File: src/rtl/snoop_bus_pkg.sv
// Shared encodings and types for the snooping-bus sequencer.
package snoop_bus_pkg;

  localparam int unsigned NUM_CACHES = 3;

  typedef enum logic [1:0] {
    MSG_EMPTY      = 2'b00,
    MSG_WRITE_MISS = 2'b01,
    MSG_READ_MISS  = 2'b10,
    MSG_INVALIDATE = 2'b11
  } msg_e;

  typedef enum logic [2:0] {
    StIdle,
    StAddr,
    StSnoop,
    StWb,
    StResp
  } state_e;

  // Lowest set index; callers only use it with a non-zero vector.
  function automatic logic [1:0] lowest_idx(logic [2:0] v);
    if (v[0]) begin
      return 2'd0;
    end else if (v[1]) begin
      return 2'd1;
    end
    return 2'd2;
  endfunction

endpackage

File: src/rtl/rr_arbiter3.sv
// Three-way bus arbiter: round-robin by default, fixed priority (0 > 1 > 2)
// when SNOOP_ARB_FIXED_PRIO_EN is defined.
module rr_arbiter3
  import snoop_bus_pkg::*;
(
  input  logic       clk_i,
  input  logic       rst_i,
  input  logic [2:0] req_i,
  input  logic       advance_i,
  output logic [2:0] gnt_o
);

`ifdef SNOOP_ARB_FIXED_PRIO_EN
  logic unused_ctrl;
  assign unused_ctrl = ^{clk_i, rst_i, advance_i};

  always_comb begin
    gnt_o = 3'b000;
    if (req_i[0]) begin
      gnt_o = 3'b001;
    end else if (req_i[1]) begin
      gnt_o = 3'b010;
    end else if (req_i[2]) begin
      gnt_o = 3'b100;
    end
  end
`else
  logic [1:0] ptr_q, ptr_d;
  logic [1:0] idx;
  logic       found;

  // Search starts at the pointer and wraps modulo the cache count.
  always_comb begin
    gnt_o = 3'b000;
    found = 1'b0;
    idx   = 2'd0;
    for (int unsigned off = 0; off < NUM_CACHES; off++) begin
      idx = 2'((32'(ptr_q) + off) % NUM_CACHES);
      if (!found && req_i[idx]) begin
        gnt_o[idx] = 1'b1;
        found      = 1'b1;
      end
    end
  end

  always_comb begin
    ptr_d = ptr_q;
    if (advance_i) begin
      if (gnt_o[0]) begin
        ptr_d = 2'd1;
      end else if (gnt_o[1]) begin
        ptr_d = 2'd2;
      end else if (gnt_o[2]) begin
        ptr_d = 2'd0;
      end
    end
  end

  always_ff @(posedge clk_i) begin
    if (rst_i) begin
      ptr_q <= 2'd0;
    end else begin
      ptr_q <= ptr_d;
    end
  end
`endif

endmodule

File: src/rtl/snoop_bus_sequencer.sv
// Snooping-bus arbiter and transaction sequencer (IDLE/ADDR/SNOOP/WB/RESP).
// Arbitration policy selected by SNOOP_ARB_FIXED_PRIO_EN inside rr_arbiter3.
module snoop_bus_sequencer
  import snoop_bus_pkg::*;
#(
  parameter int unsigned AddrW = 3
) (
  input  logic               clk_i,
  input  logic               rst_i,
  input  logic [5:0]         req_msg_i,
  input  logic [3*AddrW-1:0] req_addr_i,
  input  logic [2:0]         wb_req_i,
  output logic [2:0]         grant_o,
  output logic [1:0]         bus_msg_o,
  output logic [AddrW-1:0]   bus_addr_o,
  output logic               mem_we_o,
  output logic [1:0]         wb_src_o,
  output logic [2:0]         done_o,
  output logic               proto_err_o
);

  state_e           state_q, state_d;
  msg_e             msg_q, msg_d;
  logic [AddrW-1:0] addr_q, addr_d;
  logic [2:0]       grant_q, grant_d;
  logic [1:0]       bus_msg_q, bus_msg_d;
  logic             mem_we_q, mem_we_d;
  logic [1:0]       wb_src_q, wb_src_d;
  logic [2:0]       done_q, done_d;
  logic             perr_q, perr_d;

  logic [2:0]       req_vld;
  logic [2:0]       win;
  logic [2:0]       snoop_hits;
  msg_e             win_msg;
  logic [AddrW-1:0] win_addr;

  always_comb begin
    req_vld  = 3'b000;
    win_msg  = MSG_EMPTY;
    win_addr = '0;
    for (int unsigned i = 0; i < NUM_CACHES; i++) begin
      req_vld[i] = |req_msg_i[2*i +: 2];
      if (win[i]) begin
        win_msg  = msg_e'(req_msg_i[2*i +: 2]);
        win_addr = req_addr_i[AddrW*i +: AddrW];
      end
    end
  end

  rr_arbiter3 u_arb (
    .clk_i     (clk_i),
    .rst_i     (rst_i),
    .req_i     (req_vld),
    .advance_i (state_q == StIdle),
    .gnt_o     (win)
  );

  // The grantee's own snoop response is never a write-back source.
  assign snoop_hits = wb_req_i & ~grant_q;

  always_comb begin
    state_d   = state_q;
    msg_d     = msg_q;
    addr_d    = addr_q;
    grant_d   = grant_q;
    bus_msg_d = MSG_EMPTY;
    mem_we_d  = 1'b0;
    wb_src_d  = wb_src_q;
    done_d    = 3'b000;
    perr_d    = perr_q;
    case (state_q)
      StIdle: begin
        if (|win) begin
          grant_d   = win;
          msg_d     = win_msg;
          addr_d    = win_addr;
          bus_msg_d = win_msg;
          state_d   = StAddr;
        end
      end
      StAddr: state_d = StSnoop;
      StSnoop: begin
        if (msg_q != MSG_INVALIDATE && |snoop_hits) begin
          wb_src_d = lowest_idx(snoop_hits);
          mem_we_d = 1'b1;
          state_d  = StWb;
          if ((snoop_hits & (snoop_hits - 3'd1)) != 3'b000) begin
            perr_d = 1'b1;
          end
        end else begin
          done_d  = grant_q;
          state_d = StResp;
        end
      end
      StWb: begin
        done_d  = grant_q;
        state_d = StResp;
      end
      StResp: begin
        grant_d = 3'b000;
        state_d = StIdle;
      end
      default: state_d = StIdle;
    endcase
  end

  always_ff @(posedge clk_i) begin
    if (rst_i) begin
      state_q   <= StIdle;
      msg_q     <= MSG_EMPTY;
      addr_q    <= '0;
      grant_q   <= 3'b000;
      bus_msg_q <= 2'b00;
      mem_we_q  <= 1'b0;
      wb_src_q  <= 2'd0;
      done_q    <= 3'b000;
      perr_q    <= 1'b0;
    end else begin
      state_q   <= state_d;
      msg_q     <= msg_d;
      addr_q    <= addr_d;
      grant_q   <= grant_d;
      bus_msg_q <= bus_msg_d;
      mem_we_q  <= mem_we_d;
      wb_src_q  <= wb_src_d;
      done_q    <= done_d;
      perr_q    <= perr_d;
    end
  end

  assign grant_o     = grant_q;
  assign bus_msg_o   = bus_msg_q;
  assign bus_addr_o  = addr_q;
  assign mem_we_o    = mem_we_q;
  assign wb_src_o    = wb_src_q;
  assign done_o      = done_q;
  assign proto_err_o = perr_q;

endmodule
File: config.mk
export PLATFORM = ihp-sg13g2
export DESIGN_NAME = snoop_bus_sequencer
export DESIGN_NICKNAME = d
export VERILOG_FILES = /design/src/rtl/snoop_bus_pkg.sv /design/src/rtl/rr_arbiter3.sv /design/src/rtl/snoop_bus_sequencer.sv
export SDC_FILE = /design/constraint.sdc
export NUM_CORES = 1
export LEC_CHECK = 0
export ABC_AREA = 0
export BUFFER_PORTS_ARGS = -buffer_cell sg13g2_buf_2
export CAP_MARGIN = 20
export CORE_UTILIZATION = 45
export DETAILED_ROUTE_END_ITERATION = 8
export GPL_TIMING_DRIVEN = 0
export PLACE_DENSITY = 0.7
export SYNTH_ARGS = -nofsm -noshare
export SYNTH_HDL_FRONTEND = slang
export SYNTH_HIERARCHICAL = 1
export SYNTH_SLANG_ARGS = --single-unit
File: constraint.sdc
create_clock -name clk_i -period 1.65 [get_ports clk_i]
set_clock_uncertainty 0.2 [all_clocks]
set_input_delay 0.0825 -clock clk_i [delete_from_list [all_inputs] [get_ports clk_i]]
set_output_delay 0.0825 -clock clk_i [all_outputs]
set_load 0.03 [all_outputs]
==> results of run 1 <==
cells in the mapped netlist (4+ instances only):
| cell | n |
|---|---|
| nand2b_1 | 11 |
| and2_1 | 5 |
| dfrbpq_1 | 22 |
| nand3_1 | 4 |
| a21oi_1 | 15 |
| inv_1 | 5 |
| nor2_1 | 5 |
| nand3b_1 | 8 |
| o21ai_1 | 13 |
| a22oi_1 | 6 |
| nor2b_1 | 6 |
| nand2_1 | 14 |
metal layers:
metal	vias to the layer above	GRT usage	wire [um]
Metal2	512	0.183	2760
Metal4	0	0.00587	331
Metal3	51	0.0842	1720
Metal5	-	0	0
Metal1	648	-	-
worst max-delay path by stage:
stage                         startpoint            to  slack, ns  cells past startpoint
after floorplan             req_msg_i[5]  bus_msg_o[0]       0.20                      8
after global placement      req_msg_i[5]  bus_msg_o[0]      -0.12                      9
after detailed placement    req_msg_i[5]  bus_msg_o[1]      -0.13                      9
after CTS                 u_arb/ptr_q[1]      msg_q[1]       0.05                     10
after global routing      u_arb/ptr_q[1]      msg_q[1]      0.007                     10
final                     u_arb/ptr_q[1]      msg_q[1]       0.08                     10
report_power, final:
part	switching [mW]	total [mW]	internal [mW]
logic	0.432	0.766	0.334
registers	0.0742	0.996	0.922
clock network	0.111	0.176	0.0642
what timing repair did:
action                                  4_1_cts  5_1_grt
setup buffers                                 3        0
hold endpoints to repair                      8        1
gates resized for setup                       1        2
endpoints found under the setup margin       11        5
pin swaps                                     1        1
hold buffers                                 15        1
registers in the layout, indices dropped and copies added, names as in the netlist:
signal / count
bus_addr_o: 3
done_o: 3
grant_o: 3
state_q: 3
bus_msg_o: 2
msg_q: 2
u_arb/ptr_q: 2
wb_src_o: 2
mem_we_o: 1
proto_err_o: 1
final cells by class:
cell class              instances  area (um^2)  area share
multi-input cells             106         1040       0.343
clock buffers                   5         45.4      0.0150
tie cells                      22          160      0.0527
flip-flops and latches         22         1080       0.356
plain buffers                   3         25.4     0.00839
inverters                       5         27.2     0.00899
repair buffers                 59          642       0.212
clock inverters                 2         10.9     0.00359
stage by stage:
step / setup TNS, ns / std cells / setup WS (ns)
floorplan: 0 / 158 / 0.198
global placement: -0.715 / 192 / -0.116
detailed placement: -0.819 / 198 / -0.126
CTS: 0 / 223 / 0.0520
global route: 0 / 224 / 0.00666
finish: 0 / 224 / 0.0773
cell usage in the layout, fill, tap and decap left out:
cell and instances:
nand3_1 4, or2_1 3, nand3b_1 8, a21o_1 2, dlygate4sd3_1 16, nor3_2 2, dfrbpq_1 22, nand2b_2 1
a221oi_1 1, nand2_1 14, buf_2 45, nand2b_1 11, a21oi_1 15, buf_1 6, nor4_1 1, or3_1 3
o21ai_1 13, tiehi 22, nor2b_2 1, and4_1 1, inv_1 7, and3_1 2, a22oi_1 6, and2_1 5
nor2b_1 6, nor2_1 5, a21oi_2 2
cells by family (layout without fill, tap and decap cells):
group / count (synthesis) / count (layout) / share of synthesized area
buffers and inverters: 8 / 74 / 0.0241
other: 2 / 22 / 0.00665
DFF: 22 / 22 / 0.493
AOI/OAI and AO/OA: 39 / 39 / 0.178
and+or+nand+nor: 67 / 67 / 0.298
worst min-delay path, cell delays in order:
cell	delay, ns
buf_2	0.06
a21oi_1	0.08
a22oi_1	0.09
and2_1	0.08
==> results.cfg, run 1 <==
[run_status]
outcome = finished, final reports clean

[yosys]
synth_top_area_cell = dfrbpq_1
ys.flop_type = dfrbpq_1
syn_area_um2 = 2180
ys_ff_latch = 22
syn_inst = 138
synthTopCellsByArea = dfrbpq_1 49%, a21oi_1 6.2%, o21ai_1 5.4%, nand2_1 4.7%, nand3b_1 4.7%
synth_cell_types = 26
synth_top_area_frac = 0.493
yosysSeqAreaShare = 0.493
synth.avg_cell_area_um2 = 15.8
ys_warn_count = 4

[timing]
finalMaxSlewViolations = 0
holdWs_ns = 0.0160
fin_crit_sh = 0.953
tightest_slew_ns = 0.229
rsz0062_at_grt = no
drv_fanout = 0
finalSetupViolCount = 0
max_slew_margin = 0.909
max_freq_mhz = 636
hold_viol = 0
fin_crit_ns = 1.57

[floorplanning]
num_rows = 18
ios = 35
dieArea_um2 = 11000
initial_core_util = 0.465
core_um2 = 4700
die_x_um = 105
chipHeight_um = 105
tap_cells = 0

[setup_path]
worstRegToRegCells = 10
r2r_setup_slack_ns = 0.08
start_kind = flop
crit_fanout = 8
r2r-start = u_arb/ptr_q[1]
path_common_cell = buf_2
cp-end-kind = flop
timing_worst_setup_path_type = flop to flop
r2r-end = msg_q[1]
critPathArrivalTime_ns = 1.46
crit_slowest_cell = dfrbpq_1
path_cells = buf_2, nand2b_1, a21o_1, a21oi_2, buf_2, buf_2, a21oi_1, a22oi_1, nand2_1, a21oi_1
required_ns = 1.54
crit_family = compound AO/OA/AOI/OAI gates
cpPeakStageDelay_ns = 0.20
critPathBufInv = 3

[clock_network]
clock_latency_ns = 0.20
numCtsBuffers = 5
htreeDepth = 2
cts_tree = built
clkSinkCount = 22
cts_buffer_depth = 2
clk_pin_slew_worst_paths_ns = 0.07
cts-root-buf = buf_2

[hold_path]
worst_hold_path.endpoint = bus_msg_o[0]
hold_start = req_msg_i[2]
hold_depth = 4
worstHoldPathType = input pin to flop

[power]
ir_drop_mv = 3.65
total_power_mw = 1.94
cellPowerDensity_nw_per_um2 = 640
p_leak_nw = 121

[cells_and_area]
fin_util = 0.644
syn_to_final_growth_pct = 38.6
final_area_um2 = 3030
nets = 244
fillers = 257
drive_above_1_share = 0.228
antennaDiodeCount = 0

[detailed_routing]
dr_total_vias = 1211
drtIter0Drc = 54
routedWlPerCell_um = 21.5
ant_nets = 0
dr.pass1.iters = 4
drt-total-wl_um = 4820
remaining_drc_errors = 0
vias_per_cell = 5.41

[placement]
placed_cell_area_um2 = 2680
dp_hpwl_um = 3480
gp_congestion = 0.510
portBuffers = 34

[global_routing]
grt_max_degree = 9
grt_usage = 0.0648
grt_pass1_vias = 1190
antenna_found_initial = 0
grt_pass1_wl_um = 7520
grt.overflow.total = 0

[job]
drv_cap = 0
(Power assumes the default switching activity.)
==> run 2: changes to the inputs <==
Settings changed: CORE_UTILIZATION 45 to 53, PLACE_DENSITY 0.7 to 0.81.
Clock period 1.65 ns to 1.5 ns, I/O delays scaled along.
==> run 2 against run 1 <==
  * Design area increased by 5.0%
  * Core utilization rose by 18 points
  * Setup slack lost 0.055 ns
  * Largest cell class unchanged
  * Highest routed layer unchanged
==> results.cfg, run 2 (synthesis results as in run 1) <==
[global_routing]
grt_pass1_vias = 1194
grt.overflow.total = 0
antenna_found_initial = 0
grt_usage = 0.0750
grt_max_degree = 9
grt_pass1_wl_um = 7750

[floorplanning]
tap_cells = 0
ios = 35
core_um2 = 3860
chipHeight_um = 99.2
num_rows = 16
dieArea_um2 = 9840
die_x_um = 99.2
initial_core_util = 0.566

[clock_network]
clkSinkCount = 22
cts_buffer_depth = 2
clock_latency_ns = 0.21
htreeDepth = 2
numCtsBuffers = 5
clk_pin_slew_worst_paths_ns = 0.09
cts-root-buf = buf_2
cts_tree = built

[job]
drv_cap = 0

[setup_path]
start_kind = flop
timing_worst_setup_path_type = flop to flop
crit_fanout = 8
critPathArrivalTime_ns = 1.37
required_ns = 1.39
cp-end-kind = flop
worstRegToRegCells = 9

[timing]
setup_slack_ns = 0.0223
fin_crit_sh = 0.985
hold_viol = 0
fin_crit_ns = 1.48
drv_fanout = 0
rsz0062_at_grt = yes
finalMaxSlewViolations = 0
tightest_slew_ns = 0.186
max_freq_mhz = 677
max_slew_margin = 0.926
holdWs_ns = 0.0250
finalSetupViolCount = 0

[placement]
dp_hpwl_um = 3630
gp_congestion = 0.539
dp_slack_ns = -0.374
portBuffers = 34

[cells_and_area]
syn_to_final_growth_pct = 45.6
final_common_cell = buf_2
layout_common_cells = 42 x buf_2, 22 x tiehi, 21 x buf_1, 21 x dfrbpq_1
drive_above_1_share = 0.244
nets = 258
antennaDiodeCount = 0

[detailed_routing]
drtIter0Drc = 155
routedWlPerCell_um = 22.8
ant_nets = 0
vias_per_cell = 5.71
drt-total-wl_um = 5430
remaining_drc_errors = 0
dr.pass1.iters = 4
dr_total_vias = 1358

[hold_path]
worstHoldPathType = input pin to flop
hold_depth = 5

[power]
cellPowerDensity_nw_per_um2 = 729
p_leak_nw = 65.6
ir_drop_mv = 7.51

[run_status]
outcome = finished, final reports clean
[run 2: critical path, cell delays in order (launching register included)]
cell	delay [ns]
dfrbpq_1	0.21
buf_8	0.10
nand2b_1	0.09
a21o_1	0.13
a21oi_2	0.15
buf_1	0.13
a21oi_1	0.05
a22oi_1	0.14
nand2_1	0.11
a21oi_1	0.07
[run 2: final cells by class]
type / instances / area (um^2)
clock inverters: 2 / 10.9
repair buffers: 74 / 778
multi-input cells: 106 / 1060
inverters: 5 / 27.2
flip-flops and latches: 22 / 1080
tie cells: 22 / 160
fillers: 153 / 680
plain buffers: 2 / 16.3
clock buffers: 5 / 45.4
[run 2: what timing repair did]
action                                  CTS  global route
gates resized for setup                   4            11
endpoints found under the setup margin   11            11
cloned                                    0             0
setup buffers                             3            16
pin swaps                                 1             9
hold endpoints to repair                  8             0
hold buffers                             15             0
[run 2: layer usage]
metal	global-route usage	wire, um
Metal5	0	0
Metal4	0	336
Metal3	0.0993	2010
Metal2	0.215	3090
[run 2: path summary, 6_finish.rpt]
check | startpoint | endpoint | slack (ns)
setup / recovery | u_arb/ptr_q[1] | msg_q[0] | 0.02
hold reg to reg | bus_addr_o[1] | bus_addr_o[1] | 0.11
hold / removal | req_addr_i[3] | bus_addr_o[0] | 0.03
setup reg to reg | u_arb/ptr_q[1] | msg_q[0] | 0.02
[run 2: report_power, final]
part	internal (mW)	switching, mW
clock	0.0711	0.134
sequential	1.01	0.0850
combinational	0.459	0.556
total	1.54	0.774
[run 2: through the flow]
stage | util | total power, mW | cells | area, um^2 | TNS [ns]
after floorplan | - | 1.66 | 158 | 2330 | 0
after global placement | 0.683 | 1.85 | 192 | 2640 | -2.37
after detailed placement | 0.695 | 1.91 | 198 | 2680 | -3.17
after CTS | 0.779 | 2.15 | 222 | 3010 | 0
after global routing | 0.824 | 2.44 | 238 | 3180 | -0.387
final | 0.824 | 2.32 | 238 | 3180 | 0
==> run 3: changes to the inputs <==
Settings changed: CORE_UTILIZATION 53 to 52, CTS_CLUSTER_SIZE set to 8, PLACE_DENSITY 0.81 to 0.8, SYNTH_HIERARCHICAL 1 to not set.
==> run 3 against run 2 <==
  * Sequential power is 13% lower
  * Global-route usage is 0.078 points lower
  * Sequential share of layout area is 3.0 points higher
  * Routed wire length is 9.3% lower
  * Critical path type is now input pin to flop
  * Highest routed layer unchanged
==> results.cfg, run 3 <==
[floorplanning]
chipHeight_um = 98.5
die_x_um = 98.5
dieArea_um2 = 9710
tap_cells = 0
core_um2 = 3800
ios = 35
initial_core_util = 0.552
num_rows = 16

[yosys]
synth_top_area_frac = 0.513
yosysSeqAreaShare = 0.513
ys.flop_type = dfrbpq_1
ys_ff_latch = 22
synth_cell_types = 25
synth_top_area_cell = dfrbpq_1
syn_inst = 129
yosys-top-cells-count = 22 x dfrbpq_1, 10 x a221oi_1, 10 x and2_1, 9 x a21oi_1
syn_area_um2 = 2100
ys_warn_count = 1
synthTopCellsByArea = dfrbpq_1 51%, a221oi_1 6.9%, and2_1 4.3%, a21oi_1 3.9%, a22oi_1 3.1%
synth.most_common_cell = dfrbpq_1
synth.avg_cell_area_um2 = 16.3

[global_routing]
antenna_found_initial = 0
grt_max_degree = 9
grt_pass1_wl_um = 7710
grt_usage = 0.0742
grt.overflow.total = 0
grt_pass1_vias = 1239

[setup_path]
crit_fanout = 8
r2r-start = grant_o[0]
cp-end-kind = flop
required_ns = 1.36
critPathArrivalTime_ns = 1.28
path_cells = dlygate4sd3_1, buf_2, or2_1, nand2_1, a21o_1, buf_1, a221oi_1, a221oi_1
r2r_setup_slack_ns = 0.09
crit_family = buffers and inverters
critPathBufInv = 3
cpPeakStageDelay_ns = 0.36
timing_worst_setup_path_type = input pin to flop
path_common_cell = a221oi_1
setup.worst_path.start = req_msg_i[1]
start_kind = input pin
crit_slowest_cell = dlygate4sd3_1

[placement]
portBuffers = 33
dp_hpwl_um = 3500
gp_congestion = 0.436
dp_slack_ns = -0.121
dp.cells = 187

[detailed_routing]
dr.pass1.iters = 4
routedWlPerCell_um = 23.2
ant_nets = 0
drtIter0Drc = 162
remaining_drc_errors = 0
drt-total-wl_um = 4920
dr_total_vias = 1212
vias_per_cell = 5.72

[timing]
max_slew_margin = 0.848
setup_slack_ns = 0.0739
fin_crit_sh = 0.951
rsz0062_at_grt = no
holdWs_ns = 0.00526
fin_crit_ns = 1.43
finalMaxSlewViolations = 0
drv_fanout = 0
tightest_slew_ns = 0.381
max_freq_mhz = 701
hold_viol = 0
finalSetupViolCount = 0

[cells_and_area]
antennaDiodeCount = 0
drive_above_1_share = 0.212
layout_common_cells = 41 x buf_2, 22 x dfrbpq_1, 22 x tiehi, 16 x dlygate4sd3_1
instances_no_fill = 212
nets = 232
syn_to_final_growth_pct = 38.8
final_common_cell = buf_2

[clock_network]
clock_latency_ns = 0.21
htreeDepth = 2
numCtsBuffers = 5
cts-root-buf = buf_2
clk_pin_slew_worst_paths_ns = 0.07
cts_tree = built
cts_buffer_depth = 2
clkSinkCount = 22

[power]
cellPowerDensity_nw_per_um2 = 554
total_power_mw = 1.61
p_leak_nw = 74.0
ir_drop_mv = 5.16

[hold_path]
hold_start = req_addr_i[7]
worstHoldPathType = input pin to flop

[job]
drv_cap = 0

[run_status]
outcome = finished, final reports clean
[run 3: cell types whose count changed in the layout (fill, tap and decap cells not counted), moves of 6 or more]
cell / before / now
a21oi_1: 15 / 9
a221oi_1: 1 / 10
and2_1: 4 / 10
buf_1: 21 / 8
nand3b_1: 8 / 2
o21ai_1: 13 / 7
[run 3: path summary, 6_finish.rpt]
| check | cells after the start | endpoint |
|---|---|---|
| hold reg to reg | 2 | proto_err_o |
| setup reg to reg | 5 | wb_src_o[1] |
| hold / removal | 4 | bus_addr_o[1] |
| setup / recovery | 8 | bus_addr_o[2] |
[run 3: stage by stage]
| step | TNS (ns) | util | area, um^2 |
|---|---|---|---|
| 3_5_place_dp | -0.655 | 0.678 | 2580 |
| 4_1_cts | 0 | 0.764 | 2900 |
| 5_1_grt | 0 | 0.766 | 2910 |
| 3_3_place_gp | 0 | 0.671 | 2550 |
| 6_report | 0 | 0.766 | 2910 |
| 2_1_floorplan | 0 | - | 2250 |
[run 3: cell type report]
class	instances	area, um^2
multi-input combinational	92	916
inverter	8	43.5
sequential	22	1080
timing repair buffer	55	606
buffer	6	54.4
tie	22	160
fill	165	889
clock buffer	5	45.4
clock inverter	2	10.9
[run 3: kinds of logic (layout without fill, tap and decap cells)]
group           count (synthesis)  in the layout  synth area share
simple gates                   57             57             0.244
compound gates                 33             33             0.175
flops                          22             22             0.513
buf+inv                        14             76            0.0467
mux                             2              2            0.0173
other cells                     1             22           0.00346
[run 3: worst min-delay path: cells and delay by family]
| family | cells | cell delay [ns] |
|---|---|---|
| AOI/OAI and AO/OA | 2 | 0.18 |
| buffers and inverters | 1 | 0.06 |
| and+or+nand+nor | 1 | 0.06 |
[run 3: timing repair]
item / 4_1_cts / 5_1_grt
hold endpoints to repair: 9 / 0
gates resized for setup: 0 / 1
hold buffers: 16 / 0
setup buffers: 1 / 1
pin swaps: 0 / 1
endpoints found under the setup margin: 3 / 5
[run 3: layer usage]
metal / vias up / GRT usage / wire length [um]
Metal1: 620 / - / -
Metal2: 535 / 0.218 / 2900
Metal3: 57 / 0.0955 / 1740
Metal4: 0 / 0 / 286
Metal5: - / 0 / 0
[run 3: report_power, final]
group          switching (mW)  internal, mW
Combinational           0.263         0.199
Sequential             0.0393         0.913
Clock                   0.128        0.0708
Total                   0.431          1.18
